## src/rtl/chip8_draw_engine.sv

```systemverilog
// rtl/chip8_draw_engine.sv - CHIP-8 DXYN sprite draw sequencer; optional macro CHIP8_DRAW_WRAP_EN selects wrap instead of clip
module chip8_draw_engine #(
    parameter int DISP_W = 64,
    parameter int DISP_H = 32,
    parameter int ADDR_W = 12
) (
    input  logic                       instruction_clk,
    input  logic                       rst_n,
    input  logic                       start,
    input  logic [7:0]                 vx,
    input  logic [7:0]                 vy,
    input  logic [3:0]                 n,
    input  logic [ADDR_W-1:0]          i_addr,
    output logic                       busy,
    output logic                       done,
    output logic                       collision,
    output logic                       mem_rd_en,
    output logic [ADDR_W-1:0]          mem_addr,
    input  logic [7:0]                 mem_rd_data,
    output logic [$clog2(DISP_H)-1:0]  fb_row_addr,
    input  logic [DISP_W-1:0]          fb_rd_data,
    output logic                       fb_wr_en,
    output logic [DISP_W-1:0]          fb_wr_data
);

    localparam int XW  = $clog2(DISP_W);
    localparam int YW  = $clog2(DISP_H);
    localparam int YPW = YW + 1;

    typedef enum logic [2:0] {
        S_IDLE,
        S_FETCH,
        S_WAIT,
        S_WRITE,
        S_DONE
    } state_t;

    state_t              state;
    state_t              state_nx;
    logic [XW-1:0]       x0;
    logic [YW-1:0]       y0;
    logic [3:0]          n_q;
    logic [ADDR_W-1:0]   base;
    logic [3:0]          r;
    logic [7:0]          spr;
    logic [DISP_W-1:0]   row;
    logic                acc;
    logic [4:0]          r_next;
    logic [YW-1:0]       cur_row;
    logic [7:0]          spr_rev;
    logic [DISP_W-1:0]   mask;
    logic                last_row;
    logic                unused_coord_bits;

    // Coordinates are taken modulo the display size, so the high bits are intentionally ignored
    assign unused_coord_bits = ^{vx[7:XW], vy[7:YW]};

    assign r_next  = {1'b0, r} + 5'd1;
    assign cur_row = y0 + YW'(r);
    // Sprite MSB is the leftmost pixel, so bit-reverse it before shifting into place
    assign spr_rev = {spr[0], spr[1], spr[2], spr[3], spr[4], spr[5], spr[6], spr[7]};

`ifdef CHIP8_DRAW_WRAP_EN
    logic [2*DISP_W-1:0] wide;
    // Pixels shifted past the right edge fold back onto the left edge
    assign wide     = {{DISP_W{1'b0}}, DISP_W'(spr_rev)} << x0;
    assign mask     = wide[DISP_W-1:0] | wide[2*DISP_W-1:DISP_W];
    assign last_row = (r_next == {1'b0, n_q});
`else
    logic [YPW-1:0] y_next;
    // Pixels shifted past the right edge fall off; drawing stops at the bottom edge
    assign mask     = DISP_W'(spr_rev) << x0;
    assign y_next   = {1'b0, y0} + YPW'(r_next);
    assign last_row = (r_next == {1'b0, n_q}) || (y_next >= YPW'(DISP_H));
`endif

    // State register plus operand latches, row/sprite capture and collision accumulator
    always_ff @(posedge instruction_clk or negedge rst_n) begin
        if (!rst_n) begin
            state <= S_IDLE;
            x0    <= '0;
            y0    <= '0;
            n_q   <= '0;
            base  <= '0;
            r     <= '0;
            spr   <= '0;
            row   <= '0;
            acc   <= 1'b0;
        end else begin
            state <= state_nx;
            case (state)
                S_IDLE: begin
                    if (start) begin
                        x0   <= vx[XW-1:0];
                        y0   <= vy[YW-1:0];
                        n_q  <= n;
                        base <= i_addr;
                        r    <= '0;
                    end
                end
                S_WAIT: begin
                    spr <= mem_rd_data;
                    row <= fb_rd_data;
                end
                S_WRITE: begin
                    acc <= acc | (|(row & mask));
                    r   <= r + 4'd1;
                end
                S_DONE: acc <= 1'b0;
                default: ;
            endcase
        end
    end

    // Next-state and output decode; every output is zero in IDLE so reset clears them at once
    always_comb begin
        state_nx    = state;
        busy        = 1'b0;
        done        = 1'b0;
        collision   = 1'b0;
        mem_rd_en   = 1'b0;
        mem_addr    = '0;
        fb_row_addr = '0;
        fb_wr_en    = 1'b0;
        fb_wr_data  = '0;
        case (state)
            S_IDLE: begin
                if (start) state_nx = (n == 4'd0) ? S_DONE : S_FETCH;
            end
            S_FETCH: begin
                busy        = 1'b1;
                mem_rd_en   = 1'b1;
                mem_addr    = base + ADDR_W'(r);
                fb_row_addr = cur_row;
                state_nx    = S_WAIT;
            end
            S_WAIT: begin
                busy        = 1'b1;
                fb_row_addr = cur_row;
                state_nx    = S_WRITE;
            end
            S_WRITE: begin
                busy        = 1'b1;
                fb_row_addr = cur_row;
                fb_wr_en    = 1'b1;
                fb_wr_data  = row ^ mask;
                state_nx    = last_row ? S_DONE : S_FETCH;
            end
            S_DONE: begin
                busy      = 1'b1;
                done      = 1'b1;
                collision = acc;
                state_nx  = S_IDLE;
            end
            default: state_nx = S_IDLE;
        endcase
    end

endmodule
```

## config.mk

```make
export PLATFORM = ihp-sg13g2
export DESIGN_NAME = chip8_draw_engine
export DESIGN_NICKNAME = d
export VERILOG_FILES = /design/src/rtl/chip8_draw_engine.sv
export SDC_FILE = /design/constraint.sdc
export NUM_CORES = 1
export LEC_CHECK = 0
export ABC_CLOCK_PERIOD_IN_PS = 1700
export BUFFER_PORTS_ARGS = -buffer_cell sg13g2_buf_2
export CAP_MARGIN = 20
export CORE_UTILIZATION = 40
export DETAILED_ROUTE_END_ITERATION = 10
export GPL_ROUTABILITY_DRIVEN = 0
export PLACE_DENSITY_LB_ADDON = 0.15
export SLEW_MARGIN = 20
export SYNTH_ARGS = -nofsm -noshare
export SYNTH_HDL_FRONTEND = slang
export SYNTH_SLANG_ARGS = --single-unit
```

## constraint.sdc

```tcl
create_clock -name instruction_clk -period 1.7 [get_ports instruction_clk]
set_input_delay 0.34 -clock instruction_clk [delete_from_list [all_inputs] [get_ports instruction_clk]]
set_output_delay 0.34 -clock instruction_clk [all_outputs]
set_load 0.02 [all_outputs]
```

## ihp-sg13g2_excerpts/config.mk

```make
# Some lines of ihp-sg13g2/config.mk
# The design's config.mk overrides what is set with ?=.
export DONT_USE_CELLS += \
sg13g2_lgcp_1 \
sg13g2_sighold \
sg13g2_slgcp_1 \
sg13g2_dfrbp_2
export CORE_MARGIN ?= 17.5
export PLACE_DENSITY ?= 0.65
export MIN_ROUTING_LAYER    ?= Metal2
export MAX_ROUTING_LAYER    ?= Metal5
```

## ihp-sg13g2_excerpts/tech.lef

```lef
# Some lines of ihp-sg13g2/lef/sg13g2_tech.lef
LAYER Metal2
  TYPE ROUTING ;
  DIRECTION VERTICAL ;
  PITCH 0.48 ;
  WIDTH 0.20 ;
END Metal2
LAYER Metal3
  TYPE ROUTING ;
  DIRECTION HORIZONTAL ;
  PITCH 0.42 ;
  WIDTH 0.20 ;
END Metal3
LAYER Metal4
  TYPE ROUTING ;
  DIRECTION VERTICAL ;
  PITCH 0.48 ;
  WIDTH 0.20 ;
END Metal4
LAYER Metal5
  TYPE ROUTING ;
  DIRECTION HORIZONTAL ;
  PITCH 0.42 ;
  WIDTH 0.20 ;
END Metal5
# Some lines of ihp-sg13g2/lef/sg13g2_stdcell.lef
SITE CoreSite
  CLASS CORE ;
  SIZE 0.48 BY 3.78 ;
END CoreSite
```

## ihp-sg13g2_excerpts/setRC.tcl

```tcl
# Some lines of ihp-sg13g2/setRC.tcl
# kohm/um and pF/um, for estimates until the routed wires are extracted.
set_layer_rc -layer Metal2 -resistance 2.53519E-03 -capacitance 1.69121E-04
set_layer_rc -layer Metal3 -resistance 1.54329E-03 -capacitance 1.82832E-04
set_layer_rc -layer Metal4 -resistance 6.31424E-04 -capacitance 1.66454E-04
set_layer_rc -layer Metal5 -resistance 6.84051E-04 -capacitance 8.57431E-05
set_wire_rc -signal -resistance 2.07259E-03 -capacitance 1.73072E-04
set_wire_rc -clock -resistance 2.48603E-03 -capacitance 1.44812E-04
```

## ihp-sg13g2_excerpts/cells.lib

```liberty
/* Excerpt of the cell library that the flow read, with its values unchanged. It holds, for a
   selection of cell families, the type with the most total area after synthesis of the first run.
   Some cells of the worst setup path after synthesis of the first run are included. Some of that
   path's arcs have their delay table, in full. Where several tables fit an arc's edges, the slowest
   sets its delay; tables that set no delay on this path are left out. Further tables are examples,
   with their first few index points only. Everything else is left out. */
/* ihp-sg13g2/lib/sg13g2_stdcell_typ_1p20V_25C.lib */
library (sg13g2_stdcell_typ_1p20V_25C) {
  delay_model : table_lookup;
  capacitive_load_unit (1,pf);
  leakage_power_unit : "1pW";
  time_unit : "1ns";
  voltage_unit : "1V";
  nom_temperature : 25;
  nom_voltage : 1.2;
  operating_conditions (sg13g2_stdcell_typ_1p20V_25C) {
    process : 1;
    temperature : 25;
    voltage : 1.2;
  }
  lu_table_template (TIMING_DELAY_7x7ds1) {
    variable_1 : input_net_transition;
    variable_2 : total_output_net_capacitance;
  }
  power_lut_template (passive_POWER_7x1ds1) {
    variable_1 : input_transition_time;
  }
  cell (sg13g2_a22oi_1) {
    area : 10.8486;
    pin (Y) {
      direction : "output";
      function : "!((A1*A2)+(B1*B2))";
      timing () {
        related_pin : "B2";
        timing_sense : negative_unate;
        timing_type : combinational;
        when : "(A1 * !A2)";
        cell_fall (TIMING_DELAY_7x7ds1) {
          index_1 ("0.0186, 0.0966, 0.174, 0.3294, 0.6408, 1.263, 2.5074");
          index_2 ("0.001, 0.0234, 0.039, 0.0648, 0.108, 0.18, 0.3");
          values ( \
            "0.0346027, 0.128508, 0.192537, 0.297978, 0.474808, 0.768829, 1.25867", \
            "0.0598503, 0.170419, 0.23514, 0.340913, 0.517417, 0.811947, 1.30177", \
            "0.0741788, 0.206527, 0.275347, 0.382694, 0.559502, 0.853616, 1.34394", \
            "0.0935818, 0.263053, 0.343488, 0.461037, 0.642365, 0.936887, 1.42612", \
            "0.1207, 0.346919, 0.449692, 0.590871, 0.795374, 1.10384, 1.59528", \
            "0.156251, 0.466003, 0.601299, 0.786018, 1.0386, 1.39681, 1.92503", \
            "0.202641, 0.623543, 0.812434, 1.06019, 1.39482, 1.84742, 2.47895" \
          );
        }
      }
    }
    pin (A1) {
      direction : "input";
      capacitance : 0.00310361;
      rise_capacitance : 0.00308057;
      fall_capacitance : 0.00312665;
    }
    pin (A2) {
      direction : "input";
      capacitance : 0.00309569;
      rise_capacitance : 0.00314706;
      fall_capacitance : 0.00304433;
    }
    pin (B1) {
      direction : "input";
      capacitance : 0.00303787;
      rise_capacitance : 0.00317505;
      fall_capacitance : 0.0029007;
    }
    pin (B2) {
      direction : "input";
      capacitance : 0.00301539;
      rise_capacitance : 0.00307879;
      fall_capacitance : 0.002952;
    }
  }
  cell (sg13g2_dfrbpq_1) {
    area : 48.9888;
    cell_leakage_power : 510.516;
    pin (Q) {
      direction : "output";
      function : "IQ";
      timing () {
        related_pin : "CLK";
        timing_sense : non_unate;
        timing_type : rising_edge;
        cell_rise (TIMING_DELAY_7x7ds1) {
          index_1 ("0.0186, 0.0966, 0.174, 0.3294, 0.6408, 1.263, 2.5074");
          index_2 ("0.001, 0.0234, 0.039, 0.0648, 0.108, 0.18, 0.3");
          values ( \
            "0.156312, 0.221556, 0.264872, 0.336742, 0.456284, 0.655461, 0.98727", \
            "0.193883, 0.259702, 0.303134, 0.374646, 0.494267, 0.693571, 1.02603", \
            "0.219552, 0.28525, 0.328671, 0.400172, 0.519756, 0.718981, 1.05283", \
            "0.258003, 0.323679, 0.367198, 0.438686, 0.558207, 0.75734, 1.0894", \
            "0.313349, 0.378983, 0.422406, 0.494019, 0.613563, 0.812697, 1.14462", \
            "0.389671, 0.455303, 0.498808, 0.570266, 0.689911, 0.889149, 1.22102", \
            "0.492522, 0.55849, 0.601935, 0.673454, 0.793027, 0.992345, 1.32417" \
          );
        }
      }
    }
    pin (CLK) {
      direction : "input";
      capacitance : 0.00276968;
      rise_capacitance : 0.00296935;
      fall_capacitance : 0.00253673;
      internal_power () {
        rise_power (passive_POWER_7x1ds1) {
          index_1 ("0.0186, 0.0966, 0.174");
          values ( \
            "0.0110468, 0.0106605, 0.0106869" \
          );
        }
      }
    }
    pin (D) {
      direction : "input";
      capacitance : 0.00141962;
      rise_capacitance : 0.00140953;
      fall_capacitance : 0.00142972;
    }
    pin (RESET_B) {
      direction : "input";
      capacitance : 0.00508666;
      rise_capacitance : 0.00509659;
      fall_capacitance : 0.00507838;
    }
    ff (IQ,IQN) {
      clear : "RESET_B'";
      clocked_on : "CLK";
      next_state : "D";
    }
  }
  cell (sg13g2_mux2_1) {
    area : 18.144;
    cell_leakage_power : 246.339;
    pin (X) {
      direction : "output";
      function : "(!S*A0)+(S*A1)";
    }
    pin (A0) {
      direction : "input";
      capacitance : 0.00278055;
      rise_capacitance : 0.00282301;
      fall_capacitance : 0.00273808;
    }
    pin (A1) {
      direction : "input";
      capacitance : 0.00288461;
      rise_capacitance : 0.0029269;
      fall_capacitance : 0.00284232;
    }
    pin (S) {
      direction : "input";
      capacitance : 0.00505031;
      rise_capacitance : 0.00509659;
      fall_capacitance : 0.00500403;
    }
  }
  cell (sg13g2_nand2_1) {
    area : 7.2576;
    cell_leakage_power : 81.2456;
    pin (Y) {
      direction : "output";
      function : "!(A*B)";
    }
    pin (A) {
      direction : "input";
      capacitance : 0.00288593;
      rise_capacitance : 0.00292764;
      fall_capacitance : 0.00284422;
    }
    pin (B) {
      direction : "input";
      capacitance : 0.00297812;
      rise_capacitance : 0.00309603;
      fall_capacitance : 0.0028602;
    }
  }
  cell (sg13g2_nor2_1) {
    area : 7.2576;
    cell_leakage_power : 82.9235;
    pin (Y) {
      direction : "output";
      function : "!(A+B)";
      timing () {
        related_pin : "B";
        timing_sense : negative_unate;
        timing_type : combinational;
        cell_rise (TIMING_DELAY_7x7ds1) {
          index_1 ("0.0186, 0.0966, 0.174, 0.3294, 0.6408, 1.263, 2.5074");
          index_2 ("0.001, 0.0234, 0.039, 0.0648, 0.108, 0.18, 0.3");
          values ( \
            "0.0354437, 0.167884, 0.257977, 0.406183, 0.654438, 1.06774, 1.75696", \
            "0.0583183, 0.203188, 0.293381, 0.442158, 0.690831, 1.10461, 1.79402", \
            "0.0706742, 0.236449, 0.327929, 0.476635, 0.725244, 1.14, 1.82824", \
            "0.0875366, 0.294866, 0.395804, 0.54924, 0.798443, 1.21217, 1.90141", \
            "0.110238, 0.382659, 0.507416, 0.682432, 0.944948, 1.36212, 2.05097", \
            "0.139966, 0.503209, 0.664244, 0.885028, 1.19355, 1.64636, 2.34522", \
            "0.178398, 0.659607, 0.878351, 1.16965, 1.5666, 2.11326, 2.89652" \
          );
        }
      }
    }
    pin (A) {
      direction : "input";
      capacitance : 0.00304068;
      rise_capacitance : 0.00301218;
      fall_capacitance : 0.00306918;
    }
    pin (B) {
      direction : "input";
      capacitance : 0.00291906;
      rise_capacitance : 0.00299277;
      fall_capacitance : 0.00284534;
    }
  }
  cell (sg13g2_xor2_1) {
    area : 14.5152;
    cell_leakage_power : 184.817;
    pin (X) {
      direction : "output";
      function : "(A^B)";
    }
    pin (A) {
      direction : "input";
      capacitance : 0.00574527;
      rise_capacitance : 0.00581365;
      fall_capacitance : 0.00567688;
    }
    pin (B) {
      direction : "input";
      capacitance : 0.00513561;
      rise_capacitance : 0.00521677;
      fall_capacitance : 0.00505445;
    }
  }
}
```

# After elaboration in Yosys (flattened, before gate mapping)
# Cells that the tools add are included.
[classes]
n_addsub = 5
order_cmp = 1
n_eq_ne = 6
shift = 1
mux = 15
bitwise_logic = 3
n_reduce_logical = 10
[ops]
columns = ["cell", "count"]
rows = [
  ["bitwise AND 64 bit", 1],
  ["2-to-1 mux 64 bit", 1],
  ["OR reduction 64 bit", 1],
  ["left shift 8 x 6 -> 64 bit", 1],
  ["bitwise XOR 64 bit", 1],
  ["adder 12 x 4 -> 12 bit", 1],
  ["2-to-1 mux 12 bit", 1],
  ["one-hot mux 3 bit (4 select lines)", 1],
  ["2-to-1 mux 3 bit", 3],
  ["one-hot mux 4 bit (2 select lines)", 1],
  ["adder 5 x 5 -> 6 bit", 1],
  ["equality test 3 x 2 -> 1 bit (second input constant)", 2],
  ["greater-or-equal comparator 6 bit (second input constant)", 1],
  ["adder 4 x 1 -> 5 bit (second input constant)", 1],
  ["adder 5 x 4 -> 5 bit", 1],
  ["equality test 5 x 4 -> 1 bit", 1],
  ["2-to-1 mux 1 bit", 5],
  ["2-to-1 mux 5 bit", 1],
  ["adder 4 x 1 -> 4 bit (second input constant)", 1],
  ["logical NOT 4 bit", 1],
  ["2-to-1 mux 4 bit", 1],
  ["AND reduction 2 bit", 2],
  ["nonzero test 2 bit", 2],
  ["OR reduction 4 bit", 1],
  ["other kinds (8)", 8],
]
[word_totals]
register_bits = 107
inputBits = 107
output_inout_bits = 86
elab_cells = 50

# Logic depth before layout (Yosys ltp)
# Gate-level depths: netlist of the first run.
[logic_depth]
depth_word = 6
ltp_mapped = 11
ltp_nobuf = 8

# Worst setup path before layout of the first run
# Ideal clock, no wire load.
[synth_path]
kind = "register to output"
startpoint = "register r[0]"
endpoint = "output mem_addr[11]"
arrival_ps = 1287
required_ps = 1360
setup_slack_ps = 73
path_stages_with_launch = 11
path_buffers = 2
path_cell_list = "dfrbpq_1 buf_2 a22oi_1 nor3_2 o21ai_1 a21oi_2 and4_1 buf_2 nand4_1 xor2_1 nor2_1"
[synth_via]
elab_chain_len = 2
[synth_rtl]
columns = ["item", "line", "source"]
rows = [
  ["from (decl)", "44", "logic [3:0] r;"],
  ["from (signal assigned)", "107", "r <= r + 4'd1;"],
  ["adder 12 x 4 -> 12 bit", "133", "mem_addr = base + ADDR_W'(r);"],
  ["2-to-1 mux 12 bit", "126", "case (state)"],
  ["to (decl)", "18", "output logic [ADDR_W-1:0] mem_addr,"],
]
# No other way between the ends.

# Worst setup path in the final report of the first run
[layout_path]
startpoint = "register x0[0]"
endpoint = "output fb_wr_data[35]"
[layout_via]
elab_chain_len = 3
[layout_rtl]
columns = ["item", "line", "source"]
rows = [
  ["from (decl)", "40", "logic [XW-1:0] x0;"],
  ["from (signal assigned)", "94", "x0 <= vx[XW-1:0];"],
  ["left shift 8 x 6 -> 64 bit", "72", "assign mask = DISP_W'(spr_rev) << x0;"],
  ["bitwise XOR 64 bit", "146", "fb_wr_data = row ^ mask;"],
  ["2-to-1 mux 64 bit", "126", ""],
  ["to (decl)", "23", "output logic [DISP_W-1:0] fb_wr_data"],
]
# No other way between the ends.

# Use of the excerpt's cells after synthesis of the first run
[synth_cells_by_type]
columns = ["lib_cell", "count", "area_um2"]
rows = [
  ["dfrbpq_1", 107, 5241.8],
  ["mux2_1", 123, 2231.7],
  ["xor2_1", 56, 812.9],
  ["nor2_1", 106, 769.3],
  ["nand2_1", 78, 566.1],
  ["a22oi_1", 35, 379.7],
  ["types not in the excerpt (33)", 353, 3674.2],
  ["total", 858, 13675.6],
]

# Slew, load and delay along the worst setup path after synthesis of the first run
# Ideal clock, no wire load.
[synth_path_start]
kind = "register to output"
launch_clock_arrival_ns = 0.0000
[synth_path_arcs]
columns = ["lib_cell", "pins", "edges", "input_transition_ns", "output_load_pF", "cell_delay_ns"]
rows = [
  ["dfrbpq_1", "CLK to Q", "rise to rise", 0.0000, 0.0027, 0.1522],
  ["buf_2", "A to X", "rise to rise", 0.0235, 0.0210, 0.0891],
  ["a22oi_1", "B2 to Y", "rise to fall", 0.0540, 0.0086, 0.0805],
  ["nor3_2", "B to Y", "fall to rise", 0.0789, 0.0095, 0.1223],
  ["o21ai_1", "A1 to Y", "rise to fall", 0.1001, 0.0060, 0.0971],
  ["a21oi_2", "A2 to Y", "fall to rise", 0.0622, 0.0081, 0.0879],
  ["and4_1", "D to X", "rise to rise", 0.0634, 0.0027, 0.1619],
  ["buf_2", "A to X", "rise to rise", 0.0379, 0.0175, 0.0908],
  ["nand4_1", "D to Y", "rise to fall", 0.0477, 0.0050, 0.1250],
  ["xor2_1", "B to X", "fall to fall", 0.0994, 0.0028, 0.1181],
  ["nor2_1", "B to Y", "fall to rise", 0.0523, 0.0200, 0.1622],
]
[synth_capture]
arrival_ns = 1.2870
required_ns = 1.3600
setup_slack_ns = 0.0730

==> impl_results.html, run 1 <==
<table>
<tr><th>Metric</th><th>Value</th></tr>
<tr><th colspan="2">CTS</th></tr>
<tr><td>Root buffer selected by CTS</td><td>sg13g2_buf_8</td></tr>
<tr><td>Clock edge transition at the registers on the reported setup and hold paths</td><td>roughly 30 ps</td></tr>
<tr><td>Num CTS Buffers</td><td>17</td></tr>
<tr><td>Clock tree from TritonCTS</td><td>built</td></tr>
<tr><td>CTS H-Tree Depth</td><td>4</td></tr>
<tr><td>Clock sinks</td><td>107</td></tr>
<tr><td>Worst-skew pair later-pin latency</td><td>310 ps</td></tr>
<tr><td>Max Root-Sink Buffers</td><td>2</td></tr>
<tr><th colspan="2">Synth</th></tr>
<tr><td>Fraction of the yosys area taken by sequential cells</td><td>38.3%</td></tr>
<tr><td>Fraction of the mapped netlist area in compound gates</td><td>~7.5%</td></tr>
<tr><td>Main area contributors after synthesis</td><td>sg13g2_dfrbpq_1 (38%), sg13g2_mux2_1 (16%), sg13g2_xor2_1 (5.9%), sg13g2_nor2_1 (5.6%), sg13g2_nand2_1 (4.1%)</td></tr>
<tr><td>Predominant post-synthesis flop cell</td><td>sg13g2_dfrbpq_1</td></tr>
<tr><td>Average cell area after synthesis</td><td>approximately 16 um2</td></tr>
<tr><td>Mux share of post-synthesis cell area</td><td>17.3%</td></tr>
<tr><td>Mapped Cells</td><td>~860</td></tr>
<tr><td>Main combinational cell family by area after synthesis</td><td>simple AND/OR/NAND/NOR gates</td></tr>
<tr><td>Simple-gate share of the synthesized area</td><td>~22%</td></tr>
<tr><td>Yosys warning count</td><td>1</td></tr>
<tr><td>Register bit count reported by yosys</td><td>107</td></tr>
<tr><td>Number of distinct library cells after synthesis</td><td>39</td></tr>
<tr><td>Syn_nets</td><td>965</td></tr>
<tr><td>Area share of the largest cell type after synthesis</td><td>38.3%</td></tr>
<tr><td>Cell area after technology mapping</td><td>between 10000 and 15000 um2</td></tr>
<tr><td>Synthesized-area fraction occupied by xor and xnor cells</td><td>a little under a tenth</td></tr>
<tr><td>Top cell type by total area after synthesis</td><td>sg13g2_dfrbpq_1</td></tr>
<tr><th colspan="2">Worst setup path</th></tr>
<tr><td>Highest net fanout along the worst path</td><td>7</td></tr>
<tr><td>Crit path largest cell delay</td><td>250 ps</td></tr>
<tr><td>CP Data Required Time</td><td>1360 ps</td></tr>
<tr><td>Setup crit start kind</td><td>flip-flop</td></tr>
<tr><td>Cell with the biggest individual delay on the critical path</td><td>sg13g2_dfrbpq_2</td></tr>
<tr><td>Worst reg2reg setup slack</td><td>-300 ps</td></tr>
<tr><td>Total buffers and inverters traversed by the critical path</td><td>4</td></tr>
<tr><td>Arrival @ worst endpoint</td><td>1710 ps</td></tr>
<tr><td>CP top delay family</td><td>buffers and inverters</td></tr>
<tr><td>Ordered cell list for the critical path</td><td>buf_8 -&gt; mux2_2 -&gt; buf_2 -&gt; mux2_2 -&gt; buf_1 -&gt; a22oi_1 -&gt; nand2b_1 -&gt; and3_2 -&gt; buf_8</td></tr>
<tr><td>Nature of the critical path endpoint</td><td>primary output</td></tr>
<tr><td>Worst Path Class, Setup</td><td>flip-flop to primary output</td></tr>
<tr><th colspan="2">Layout</th></tr>
<tr><td>Post-layout net count</td><td>1384</td></tr>
<tr><td>Fraction of final layout cells with drive strength greater than 1</td><td>32.3%</td></tr>
<tr><td>Utilization of the core after routing</td><td>55.6%</td></tr>
<tr><td>Non-Filler Instances</td><td>around 1300</td></tr>
<tr><td>Layout Area Growth over Synthesis</td><td>36.0%</td></tr>
<tr><td>Antenna cells</td><td>0</td></tr>
<tr><th colspan="2">Route</th></tr>
<tr><td>Wire length after detailed routing</td><td>36200 um</td></tr>
<tr><td>Remaining antenna violation count after routing</td><td>0</td></tr>
<tr><td>Post-route Metal2 wirelength</td><td>19100 um</td></tr>
<tr><td>Metal3 wire len</td><td>15900 um</td></tr>
<tr><td>Length of the first detailed-routing pass in iterations</td><td>6</td></tr>
<tr><td>DRC</td><td>0</td></tr>
<tr><td>Average wire per cell in the routed design</td><td>approximately 28 um</td></tr>
<tr><td>Average via count per standard cell</td><td>5.67</td></tr>
<tr><td>DR iter-0 viols</td><td>440</td></tr>
<tr><td>Vias</td><td>~7300</td></tr>
<tr><td>DR WL Metal4</td><td>1250 um</td></tr>
<tr><th colspan="2">Timing</th></tr>
<tr><td>Worst clock skew</td><td>6.12 ps</td></tr>
<tr><td>Pins over their fanout limit</td><td>1</td></tr>
<tr><td>Count of final max-slew check failures</td><td>0</td></tr>
<tr><td>Setup Viol. Count Final</td><td>75</td></tr>
<tr><td>Final critical-path share of the clock period</td><td>121%</td></tr>
<tr><td>Endpoints failing hold</td><td>0</td></tr>
<tr><td>Post-layout worst setup margin</td><td>-354 ps</td></tr>
<tr><td>Setup repair after global routing missed its margin</td><td>yes</td></tr>
<tr><td>Highest attainable clock frequency</td><td>0.487 GHz</td></tr>
<tr><td>Transition time at the pin with the least slew margin</td><td>287 ps</td></tr>
<tr><td>Minimum clock period after layout</td><td>between 2000 and 2500 ps</td></tr>
<tr><td>Tightest hold margin</td><td>197 ps</td></tr>
<tr><td>Slew margin rel.</td><td>between 80% and 90%</td></tr>
<tr><th colspan="2">Die</th></tr>
<tr><td>Starting utilization of the core area</td><td>40.9%</td></tr>
<tr><td>Taps Inserted</td><td>0</td></tr>
<tr><td>Standard-cell rows</td><td>between 40 and 50</td></tr>
<tr><td>Chip Width</td><td>around 220 um</td></tr>
<tr><td>Die Y-Extent</td><td>220 um</td></tr>
<tr><td>Area of the core region</td><td>roughly 33000 um2</td></tr>
<tr><td>Ports</td><td>193</td></tr>
<tr><td>Area of the die</td><td>between 40000 and 50000 um2</td></tr>
<tr><th colspan="2">Pwr</th></tr>
<tr><td>Worst IR drop on VDD</td><td>between 15 and 20 mV</td></tr>
<tr><td>Leakage</td><td>1050 nW</td></tr>
<tr><td>Power density over cell area</td><td>1020 nW/um2</td></tr>
<tr><td>Pwr Total</td><td>18.9 mW</td></tr>
<tr><th colspan="2">Global routing</th></tr>
<tr><td>Via count of the first global-routing pass</td><td>7491</td></tr>
<tr><td>Grt ovf</td><td>0</td></tr>
<tr><td>Antenna violations before repair</td><td>0</td></tr>
<tr><td>Global-route wire length before repair</td><td>between 50000 and 60000 um</td></tr>
<tr><td>Maximum number of pins on one net before global-route repair</td><td>17</td></tr>
<tr><td>Global routing usage summed across all routing layers</td><td>9.84%</td></tr>
<tr><th colspan="2">Place</th></tr>
<tr><td>Quantity of I/O buffers inserted on ports</td><td>187</td></tr>
<tr><td>Number of placed cells counting well taps</td><td>about 1200</td></tr>
<tr><td>Detailed placement HPWL</td><td>29300 um</td></tr>
<tr><th colspan="2">Run</th></tr>
<tr><td>Max cap viols</td><td>0</td></tr>
<tr><th colspan="2">Hold path</th></tr>
<tr><td>Class of the most critical hold timing path</td><td>input port to flip-flop</td></tr>
<tr><th colspan="2">Run status</th></tr>
<tr><td>Failing checks</td><td>fanout limit, setup timing</td></tr>
<tr><td>Result of the run</td><td>finished with violations</td></tr>
</table>
sequential cells by signal, summed over array words and instances, names as in the netlist:
register,cells
row,64
base,12
spr,8
x0,6
y0,5
n_q,4
r,4
state,3
acc,1
Yosys cell counts (10+ instances only):
master	count
sg13g2_a21oi_1	18
sg13g2_nand3_1	38
sg13g2_o21ai_1	28
sg13g2_dfrbpq_1	107
sg13g2_nand2b_1	10
sg13g2_nand2_1	78
sg13g2_nor2_1	106
sg13g2_a22oi_1	35
sg13g2_buf_2	22
sg13g2_inv_1	15
sg13g2_and2_1	30
sg13g2_buf_1	40
sg13g2_mux2_1	123
sg13g2_nor2b_1	34
sg13g2_xnor2_1	31
sg13g2_xor2_1	56
sg13g2_nor3_1	11
final cells by class:
type | count | area (um2)
clock buffers | 17 | 749
clock inverters | 5 | 27.2
fillers | 1939 | 14800
inverters | 17 | 99.8
multi-input cells | 662 | 7990
flip-flops and latches | 107 | 5260
repair buffers | 472 | 4470
cell families after synthesis:
| kind of cell | after synthesis |
|---|---|
| simple gates | 349 |
| xor+xnor | 87 |
| mux | 128 |
| compound gates | 98 |
| flops | 107 |
| buf+inv | 89 |
per-layer routing:
metal	vias to the layer above	global-route usage [%]	part of all wire, %
Metal1	3839	-	-
Metal2	3250	24.5	53
Metal3	166	15.6	44
Metal4	5	0.282	3.4
Metal5	-	0	0.13
tightest hold or removal path, cell delays in order:
cell,delay (ps)
sg13g2_buf_2,60
sg13g2_nand2_1,30
sg13g2_o21ai_1,40
final timing paths:
path | start | to | cells after the start
min in group asynchronous | rst_n | row[12]$_DFFE_PN0P_ | 1
min | fb_rd_data[38] | row[38]$_DFFE_PN0P_ | 3
max reg2reg | x0[0]$_DFFE_PN0P_ | acc$_DFFE_PN0P_ | 17
min reg2reg | row[38]$_DFFE_PN0P_ | row[38]$_DFFE_PN0P_ | 2
max | x0[0]$_DFFE_PN0P_ | fb_wr_data[35] | 9
max in group asynchronous | rst_n | state[2]$_DFFE_PN0P_ | 3
report_power, final:
part / total [mW] / internal, mW / switching, mW
Clock: 2.16 / 1.42 / 0.738
Sequential: 6.07 / 5.19 / 0.888
Combinational: 10.6 / 5.48 / 5.16
cells in the final DEF (no fill, tap or decap), types with 7 or more instances in the layout:
cell	synthesis	final
sg13g2_a21oi_1	18	12
sg13g2_a21oi_2	3	9
sg13g2_a221oi_1	7	7
sg13g2_a22oi_1	35	35
sg13g2_and2_1	30	24
sg13g2_buf_1	40	203
sg13g2_buf_16	1	16
sg13g2_buf_2	22	226
sg13g2_buf_4	5	8
sg13g2_buf_8	4	36
sg13g2_dfrbpq_1	107	97
sg13g2_dfrbpq_2	0	10
sg13g2_inv_1	15	20
sg13g2_mux2_1	123	119
sg13g2_mux2_2	3	7
sg13g2_nand2_1	78	32
sg13g2_nand2_2	2	48
sg13g2_nand2b_1	10	10
sg13g2_nand3_1	38	38
sg13g2_nand3b_1	8	8
sg13g2_nor2_1	106	87
sg13g2_nor2_2	1	20
sg13g2_nor2b_1	34	27
sg13g2_nor2b_2	1	8
sg13g2_nor3_2	3	8
sg13g2_o21ai_1	28	28
sg13g2_xnor2_1	31	31
sg13g2_xor2_1	56	56
timing repair:
action / CTS / global route
endpoints found under the setup margin: 74 / 78
hold endpoints to repair: 0 / 0
pin swaps: 47 / 54
setup buffers: 65 / 34
hold buffers: 0 / 0
resized for setup: 109 / 75
stage by stage:
stage	setup WS [ps]	cell area [um2]	setup TNS, ps
finish	-354	18600	-18660
global route	-463	18600	-28440
CTS	-342	18100	-18990
detailed placement	-201	16400	-2550
global placement	-165	16400	-1760
floorplan	73.0	13700	0
(Power assumes the default switching activity.)
==> inputs of run 2 (changes only) <==
ABC_CLOCK_PERIOD_IN_PS = 2400   (was 1700)
clock period = 2.4 ns   (was 1.7 ns; I/O delays follow)
==> impl_results.html, run 2 (synthesis gave the netlist of run 1 again) <==
<table>
<tr><th>Metric</th><th>Value</th></tr>
<tr><th colspan="2">Timing</th></tr>
<tr><td>Count of final max-slew check failures</td><td>0</td></tr>
<tr><td>Pins over their fanout limit</td><td>1</td></tr>
<tr><td>Tightest hold margin</td><td>322 ps</td></tr>
<tr><td>Highest attainable clock frequency</td><td>0.443 GHz</td></tr>
<tr><td>Transition time at the pin with the least slew margin</td><td>400 ps</td></tr>
<tr><td>Minimum clock period after layout</td><td>2260 ps</td></tr>
<tr><td>Slew margin rel.</td><td>84.0%</td></tr>
<tr><td>Endpoints failing hold</td><td>0</td></tr>
<tr><td>Setup Viol. Count Final</td><td>0</td></tr>
<tr><td>Worst clock skew</td><td>12.3 ps</td></tr>
<tr><td>Post-layout worst setup margin</td><td>143 ps</td></tr>
<tr><td>Final critical-path share of the clock period</td><td>94.1%</td></tr>
<tr><th colspan="2">Layout</th></tr>
<tr><td>Non-Filler Instances</td><td>1090</td></tr>
<tr><td>Most frequent cells in the layout</td><td>sg13g2_buf_2 (201), sg13g2_mux2_1 (123), sg13g2_nor2_1 (106)</td></tr>
<tr><td>Most common library cell in the layout ignoring fill and taps</td><td>sg13g2_buf_2</td></tr>
<tr><td>Utilization of the core after routing</td><td>48.4%</td></tr>
<tr><td>Max reg flops</td><td>between 60 and 70</td></tr>
<tr><td>Post-route standard cell area excluding fillers</td><td>16200 um2</td></tr>
<tr><td>Post-layout net count</td><td>1194</td></tr>
<tr><td>Antenna cells</td><td>0</td></tr>
<tr><td>Largest registers</td><td>row: 64 flops, base: 12 flops, spr: 8 flops</td></tr>
<tr><td>Biggest register</td><td>row</td></tr>
<tr><td>Fraction of final layout cells with drive strength greater than 1</td><td>a little under a quarter</td></tr>
<tr><td>Layout Area Growth over Synthesis</td><td>18.4%</td></tr>
<tr><th colspan="2">Pwr</th></tr>
<tr><td>Clk network pwr share</td><td>13.2%</td></tr>
<tr><td>Net switching power</td><td>4.28 mW</td></tr>
<tr><td>Switching Fraction</td><td>36.8%</td></tr>
<tr><td>Power density over cell area</td><td>719 nW/um2</td></tr>
<tr><td>Worst IR drop on VDD</td><td>around 11 mV</td></tr>
<tr><td>Portion of total power attributed to sequential cells</td><td>37.0%</td></tr>
<tr><td>Combinational fraction of design power</td><td>49.8%</td></tr>
<tr><td>Leakage</td><td>1170 nW</td></tr>
<tr><td>P_int</td><td>7.36 mW</td></tr>
<tr><th colspan="2">Route</th></tr>
<tr><td>Remaining antenna violation count after routing</td><td>0</td></tr>
<tr><td>Wire length after detailed routing</td><td>34100 um</td></tr>
<tr><td>Vias</td><td>approximately 6600</td></tr>
<tr><td>DRC</td><td>0</td></tr>
<tr><td>Average wire per cell in the routed design</td><td>31.3 um</td></tr>
<tr><td>Length of the first detailed-routing pass in iterations</td><td>4</td></tr>
<tr><td>DR iter-0 viols</td><td>365</td></tr>
<tr><td>Average via count per standard cell</td><td>6.03</td></tr>
<tr><th colspan="2">Hold path</th></tr>
<tr><td>Class of the most critical hold timing path</td><td>flip-flop to flip-flop</td></tr>
<tr><td>Hold-critical path depth</td><td>2</td></tr>
<tr><td>Min-Delay Endpoint</td><td>row[38]$_DFFE_PN0P_</td></tr>
<tr><td>Origin of the worst min-delay path</td><td>row[38]$_DFFE_PN0P_</td></tr>
<tr><th colspan="2">CTS</th></tr>
<tr><td>Clock tree from TritonCTS</td><td>built</td></tr>
<tr><td>Max Root-Sink Buffers</td><td>2</td></tr>
<tr><td>Clock sinks</td><td>107</td></tr>
<tr><td>Clock edge transition at the registers on the reported setup and hold paths</td><td>30 ps</td></tr>
<tr><td>Root buffer selected by CTS</td><td>sg13g2_buf_8</td></tr>
<tr><td>Cts hold-fix bufs</td><td>0</td></tr>
<tr><td>CTS H-Tree Depth</td><td>4</td></tr>
<tr><td>Worst-skew pair later-pin latency</td><td>310 ps</td></tr>
<tr><td>Num CTS Buffers</td><td>17</td></tr>
<tr><th colspan="2">Place</th></tr>
<tr><td>Placed Instance Area</td><td>~15000 um2</td></tr>
<tr><td>Detailed placement HPWL</td><td>between 20000 and 30000 um</td></tr>
<tr><td>DP Worst Slack</td><td>around 320 ps</td></tr>
<tr><td>Number of placed cells counting well taps</td><td>between 1000 and 1500</td></tr>
<tr><td>Quantity of I/O buffers inserted on ports</td><td>187</td></tr>
<tr><th colspan="2">Die</th></tr>
<tr><td>Chip Width</td><td>220 um</td></tr>
<tr><td>Ports</td><td>193</td></tr>
<tr><td>Die Y-Extent</td><td>roughly 220 um</td></tr>
<tr><td>Standard-cell rows</td><td>48</td></tr>
<tr><td>Area of the core region</td><td>33400 um2</td></tr>
<tr><td>Area of the die</td><td>48400 um2</td></tr>
<tr><td>Taps Inserted</td><td>0</td></tr>
<tr><td>Starting utilization of the core area</td><td>40.9%</td></tr>
<tr><th colspan="2">Worst setup path</th></tr>
<tr><td>Nature of the critical path endpoint</td><td>primary output</td></tr>
<tr><td>RR Endpoint</td><td>acc$_DFFE_PN0P_</td></tr>
<tr><td>Worst Path Class, Setup</td><td>flip-flop to primary output</td></tr>
<tr><td>Source of the worst register-to-register timing path</td><td>x0[0]$_DFFE_PN0P_</td></tr>
<tr><td>Setup crit start kind</td><td>flip-flop</td></tr>
<tr><td>Startpoint of the worst setup timing path</td><td>x0[1]$_DFFE_PN0P_</td></tr>
<tr><td>CP Data Required Time</td><td>1920 ps</td></tr>
<tr><td>Worst reg2reg setup slack</td><td>470 ps</td></tr>
<tr><td>Arrival @ worst endpoint</td><td>1780 ps</td></tr>
<tr><td>R2r worst-path depth</td><td>9</td></tr>
<tr><td>Highest net fanout along the worst path</td><td>8</td></tr>
<tr><th colspan="2">Global routing</th></tr>
<tr><td>Maximum number of pins on one net before global-route repair</td><td>17</td></tr>
<tr><td>Global routing usage summed across all routing layers</td><td>9.41%</td></tr>
<tr><td>Via count of the first global-routing pass</td><td>6926</td></tr>
<tr><td>Antenna violations before repair</td><td>0</td></tr>
<tr><td>Global-route wire length before repair</td><td>50700 um</td></tr>
<tr><td>Grt ovf</td><td>0</td></tr>
<tr><th colspan="2">Run</th></tr>
<tr><td>Max cap viols</td><td>0</td></tr>
<tr><th colspan="2">Run status</th></tr>
<tr><td>Failing checks</td><td>fanout limit</td></tr>
<tr><td>Result of the run</td><td>finished with violations</td></tr>
</table>
==> run 2: changes by cell type in the layout (fill, tap and decap cells not counted), sizes merged <==
| cell | delta |
|---|---|
| buf | -190 |
==> run 2: critical path, cell delays in order, from the launching register on <==
cell,delay [ps]
sg13g2_dfrbpq_1,250
sg13g2_buf_1,200
sg13g2_buf_1,180
sg13g2_mux2_1,160
sg13g2_nor2b_1,140
sg13g2_mux2_1,160
sg13g2_nand2_1,80
sg13g2_xor2_1,110
sg13g2_nor2_1,70
sg13g2_buf_2,120
==> run 2: area by class of cell <==
| type | instances | area, um2 |
|---|---|---|
| clock inverter | 5 | 27.2 |
| sequential | 107 | 5250 |
| inverter | 17 | 99.8 |
| timing repair buffer | 282 | 2410 |
| clock buffer | 17 | 749 |
| multi-input combinational | 662 | 7660 |
| fill | 2000 | 17200 |
==> run 2: power groups by stage <==
stage	Sequential [mW]	Combinational [mW]	Clock, mW
6_report	4.30	5.80	1.54
3_5_place_dp	4.33	5.73	0
4_1_cts	4.31	5.76	1.56
3_3_place_gp	4.32	5.73	0
2_1_floorplan	4.04	4.39	0
5_1_grt	4.42	6.33	1.63
==> run 2: metal layers <==
metal | part of all wire (%) | up-vias | track usage (%) | wire length, um
Metal1 | - | 3452 | - | -
Metal2 | 52 | 3010 | 23.0 | 17800
Metal3 | 45 | 108 | 15.4 | 15500
Metal4 | 2.3 | 0 | 0 | 790
Metal5 | 0 | - | 0 | 0
==> run 2: worst max path at each step <==
stage | endpoint | slack [ps] | depth (start not counted)
after floorplan | mem_addr[11] | 630 | 10
after global placement | fb_wr_data[42] | 340 | 9
after detailed placement | fb_wr_data[10] | 320 | 9
after CTS | fb_wr_data[10] | 30 | 9
after global routing | fb_wr_data[26] | -8 | 10
final | fb_wr_data[52] | 140 | 9
==> run 2: stage by stage <==
step	setup TNS [ps]	total power [mW]
3_3_place_gp	0	10.0
4_1_cts	0	11.6
2_1_floorplan	0	8.43
5_1_grt	-8.09	12.4
3_5_place_dp	0	10.1
6_report	0	11.6
==> run 2: repair_timing <==
action / in CTS / in global routing
endpoints found under the setup margin: 3 / 42
pin swaps: 1 / 7
setup buffers: 0 / 6
gates resized for setup: 0 / 17
==> inputs of run 3 (changes only) <==
CORE_ASPECT_RATIO = 0.5   (was default)
CORE_UTILIZATION = 37   (was 40)
PLACE_DENSITY_LB_ADDON = 0.3   (was 0.15)
==> impl_results.html, run 3 (synthesis gave the netlist of run 1 again) <==
<table>
<tr><th>Metric</th><th>Value</th></tr>
<tr><th colspan="2">Worst setup path</th></tr>
<tr><td>Source of the worst register-to-register timing path</td><td>x0[0]$_DFFE_PN0P_</td></tr>
<tr><td>Worst reg2reg setup slack</td><td>380 ps</td></tr>
<tr><td>Arrival @ worst endpoint</td><td>1780 ps</td></tr>
<tr><td>R2r worst-path depth</td><td>9</td></tr>
<tr><td>RR Endpoint</td><td>acc$_DFFE_PN0P_</td></tr>
<tr><td>CP Data Required Time</td><td>1920 ps</td></tr>
<tr><td>Highest net fanout along the worst path</td><td>8</td></tr>
<tr><td>Setup crit start kind</td><td>flip-flop</td></tr>
<tr><td>Nature of the critical path endpoint</td><td>primary output</td></tr>
<tr><td>Worst Path Class, Setup</td><td>flip-flop to primary output</td></tr>
<tr><th colspan="2">Layout</th></tr>
<tr><td>Most frequent cells in the layout</td><td>sg13g2_buf_2 (199), sg13g2_mux2_1 (122), sg13g2_nor2_1 (105), sg13g2_dfrbpq_1 (105), sg13g2_buf_1 (82)</td></tr>
<tr><td>Fraction of final layout cells with drive strength greater than 1</td><td>22.4%</td></tr>
<tr><td>Post-layout net count</td><td>roughly 1200</td></tr>
<tr><td>Most common library cell in the layout ignoring fill and taps</td><td>sg13g2_buf_2</td></tr>
<tr><td>Antenna cells</td><td>0</td></tr>
<tr><td>Max reg flops</td><td>64</td></tr>
<tr><td>Layout Area Growth over Synthesis</td><td>18.7%</td></tr>
<tr><td>Biggest register</td><td>row</td></tr>
<tr><td>Post-route standard cell area excluding fillers</td><td>16200 um2</td></tr>
<tr><td>Largest registers</td><td>row: 64 flops, base: 12 flops, spr: 8 flops</td></tr>
<tr><td>Filler Cells Inserted</td><td>2191</td></tr>
<tr><th colspan="2">Place</th></tr>
<tr><td>Quantity of I/O buffers inserted on ports</td><td>187</td></tr>
<tr><td>Placed Instance Area</td><td>15400 um2</td></tr>
<tr><td>Detailed placement HPWL</td><td>between 20000 and 30000 um</td></tr>
<tr><th colspan="2">CTS</th></tr>
<tr><td>Clock edge transition at the registers on the reported setup and hold paths</td><td>~30 ps</td></tr>
<tr><td>Worst-skew pair later-pin latency</td><td>~300 ps</td></tr>
<tr><td>Clock sinks</td><td>107</td></tr>
<tr><td>Clock tree from TritonCTS</td><td>built</td></tr>
<tr><td>Num CTS Buffers</td><td>17</td></tr>
<tr><td>Max Root-Sink Buffers</td><td>2</td></tr>
<tr><td>CTS H-Tree Depth</td><td>4</td></tr>
<tr><td>Root buffer selected by CTS</td><td>sg13g2_buf_8</td></tr>
<tr><th colspan="2">Hold path</th></tr>
<tr><td>Hold-critical path depth</td><td>1</td></tr>
<tr><td>Class of the most critical hold timing path</td><td>flip-flop to flip-flop</td></tr>
<tr><td>Min-Delay Endpoint</td><td>row[36]$_DFFE_PN0P_</td></tr>
<tr><td>Origin of the worst min-delay path</td><td>row[36]$_DFFE_PN0P_</td></tr>
<tr><th colspan="2">Timing</th></tr>
<tr><td>Worst clock skew</td><td>5.35 ps</td></tr>
<tr><td>Aggregate negative setup slack</td><td>0 ps</td></tr>
<tr><td>Final critical-path share of the clock period</td><td>approximately 94%</td></tr>
<tr><td>Count of final max-slew check failures</td><td>0</td></tr>
<tr><td>Setup repair after global routing missed its margin</td><td>no</td></tr>
<tr><td>Highest attainable clock frequency</td><td>0.443 GHz</td></tr>
<tr><td>Transition time at the pin with the least slew margin</td><td>around 540 ps</td></tr>
<tr><td>Slew margin rel.</td><td>between 70% and 80%</td></tr>
<tr><td>Endpoints failing hold</td><td>0</td></tr>
<tr><td>Pins over their fanout limit</td><td>1</td></tr>
<tr><td>Minimum clock period after layout</td><td>between 2000 and 2500 ps</td></tr>
<tr><td>Setup Viol. Count Final</td><td>0</td></tr>
<tr><th colspan="2">Route</th></tr>
<tr><td>Remaining antenna violation count after routing</td><td>0</td></tr>
<tr><td>DR iter-0 viols</td><td>340</td></tr>
<tr><td>DRC</td><td>0</td></tr>
<tr><td>Metal3 wire len</td><td>13700 um</td></tr>
<tr><td>Wire length after detailed routing</td><td>34300 um</td></tr>
<tr><td>Average wire per cell in the routed design</td><td>approximately 31 um</td></tr>
<tr><td>Average via count per standard cell</td><td>about 6.1</td></tr>
<tr><td>Post-route Metal2 wirelength</td><td>19900 um</td></tr>
<tr><td>Vias</td><td>6624</td></tr>
<tr><td>Length of the first detailed-routing pass in iterations</td><td>6</td></tr>
<tr><td>DR WL Metal4</td><td>737 um</td></tr>
<tr><th colspan="2">Pwr</th></tr>
<tr><td>Worst IR drop on VDD</td><td>13.2 mV</td></tr>
<tr><td>Leakage</td><td>1320 nW</td></tr>
<tr><td>Power density over cell area</td><td>722 nW/um2</td></tr>
<tr><th colspan="2">Run status</th></tr>
<tr><td>Result of the run</td><td>finished with violations</td></tr>
<tr><td>Failing checks</td><td>fanout limit</td></tr>
<tr><th colspan="2">Die</th></tr>
<tr><td>Chip Width</td><td>307 um</td></tr>
<tr><td>Standard-cell rows</td><td>35</td></tr>
<tr><td>Taps Inserted</td><td>0</td></tr>
<tr><td>Starting utilization of the core area</td><td>38.1%</td></tr>
<tr><td>Die Y-Extent</td><td>171 um</td></tr>
<tr><td>Area of the die</td><td>52500 um2</td></tr>
<tr><td>Area of the core region</td><td>35900 um2</td></tr>
<tr><td>Ports</td><td>around 190</td></tr>
<tr><th colspan="2">Global routing</th></tr>
<tr><td>Maximum number of pins on one net before global-route repair</td><td>17</td></tr>
<tr><td>Global-route wire length before repair</td><td>50800 um</td></tr>
<tr><td>Antenna violations before repair</td><td>0</td></tr>
<tr><td>Grt ovf</td><td>0</td></tr>
<tr><td>Via count of the first global-routing pass</td><td>6971</td></tr>
<tr><td>Global routing usage summed across all routing layers</td><td>8.50%</td></tr>
<tr><th colspan="2">Run</th></tr>
<tr><td>Max cap viols</td><td>0</td></tr>
</table>
-- run 3: changes by cell type in the layout (fill, tap and decap cells not counted), moves of 2 or more --
| cell | change |
|---|---|
| sg13g2_buf_2 | -2 |
| sg13g2_buf_8 | +2 |
| sg13g2_nor2b_1 | +3 |
| sg13g2_nor2b_2 | -3 |
-- run 3: layout make-up --
class	instances	area (um2)	area share [%]
clock inverter	5	27.2	0.168
clock buffer	17	749	4.62
multi-input combinational	662	7650	47.1
sequential	107	5250	32.3
inverter	17	99.8	0.615
timing repair buffer	284	2460	15.2
-- run 3: metal layers --
layer / global-route usage (%) / part of all wire (%) / vias up
Metal1: - / - / 3449
Metal2: 22.6 / 58 / 3055
Metal3: 12.4 / 40 / 120
Metal4: 0.150 / 2.1 / 0
Metal5: 0 / 0 / -
-- run 3: per-stage QoR --
step / cells / setup slack (ps) / util (%) / hold WS [ps] / power, mW
after floorplan: 858 / 633 / - / 290 / 8.43
after global placement: 1061 / 344 / 42.8 / 320 / 9.99
after detailed placement: 1061 / 312 / 42.8 / 322 / 10.1
after CTS: 1083 / 14.3 / 45.0 / 327 / 11.7
after global routing: 1092 / 3.73 / 45.3 / 323 / 12.4
final: 1092 / 144 / 45.3 / 327 / 11.7
-- run 3: how the worst max path moves through the flow --
stage                      start              end  slack, ps  cells after the start
2_1_floorplan   r[0]$_DFFE_PN0P_     mem_addr[11]        630                     10
3_3_place_gp   x0[0]$_DFFE_PN0P_  acc$_DFFE_PN0P_        340                      9
3_5_place_dp   x0[0]$_DFFE_PN0P_  acc$_DFFE_PN0P_        310                      9
4_1_cts        x0[0]$_DFFE_PN0P_   fb_wr_data[59]         10                      8
5_1_grt        x0[5]$_DFFE_PN0P_    fb_wr_data[8]          4                      7
6_report       x0[2]$_DFFE_PN0P_    fb_wr_data[7]        140                      8
-- run 3: power breakdown --
| group | internal (mW) | switching [mW] |
|---|---|---|
| combinational | 2.72 | 3.14 |
| clock | 1.01 | 0.569 |
| sequential | 3.66 | 0.636 |
-- run 3: timing repair --
action | in CTS | in global routing
pin swaps | 1 | 3
resized for setup | 0 | 12
hold buffers | 0 | 0
endpoints found under the setup margin | 1 | 49
setup buffers | 0 | 9
-- run 3: worst max-delay path, cell delays in order (launching register included) --
cell and delay, ps:
sg13g2_dfrbpq_1 240, sg13g2_buf_2 160, sg13g2_mux2_1 160, sg13g2_mux4_1 270, sg13g2_nor2b_1 220, sg13g2_nand2_1 100, sg13g2_xor2_1 140, sg13g2_nor2_1 70
sg13g2_buf_2 110
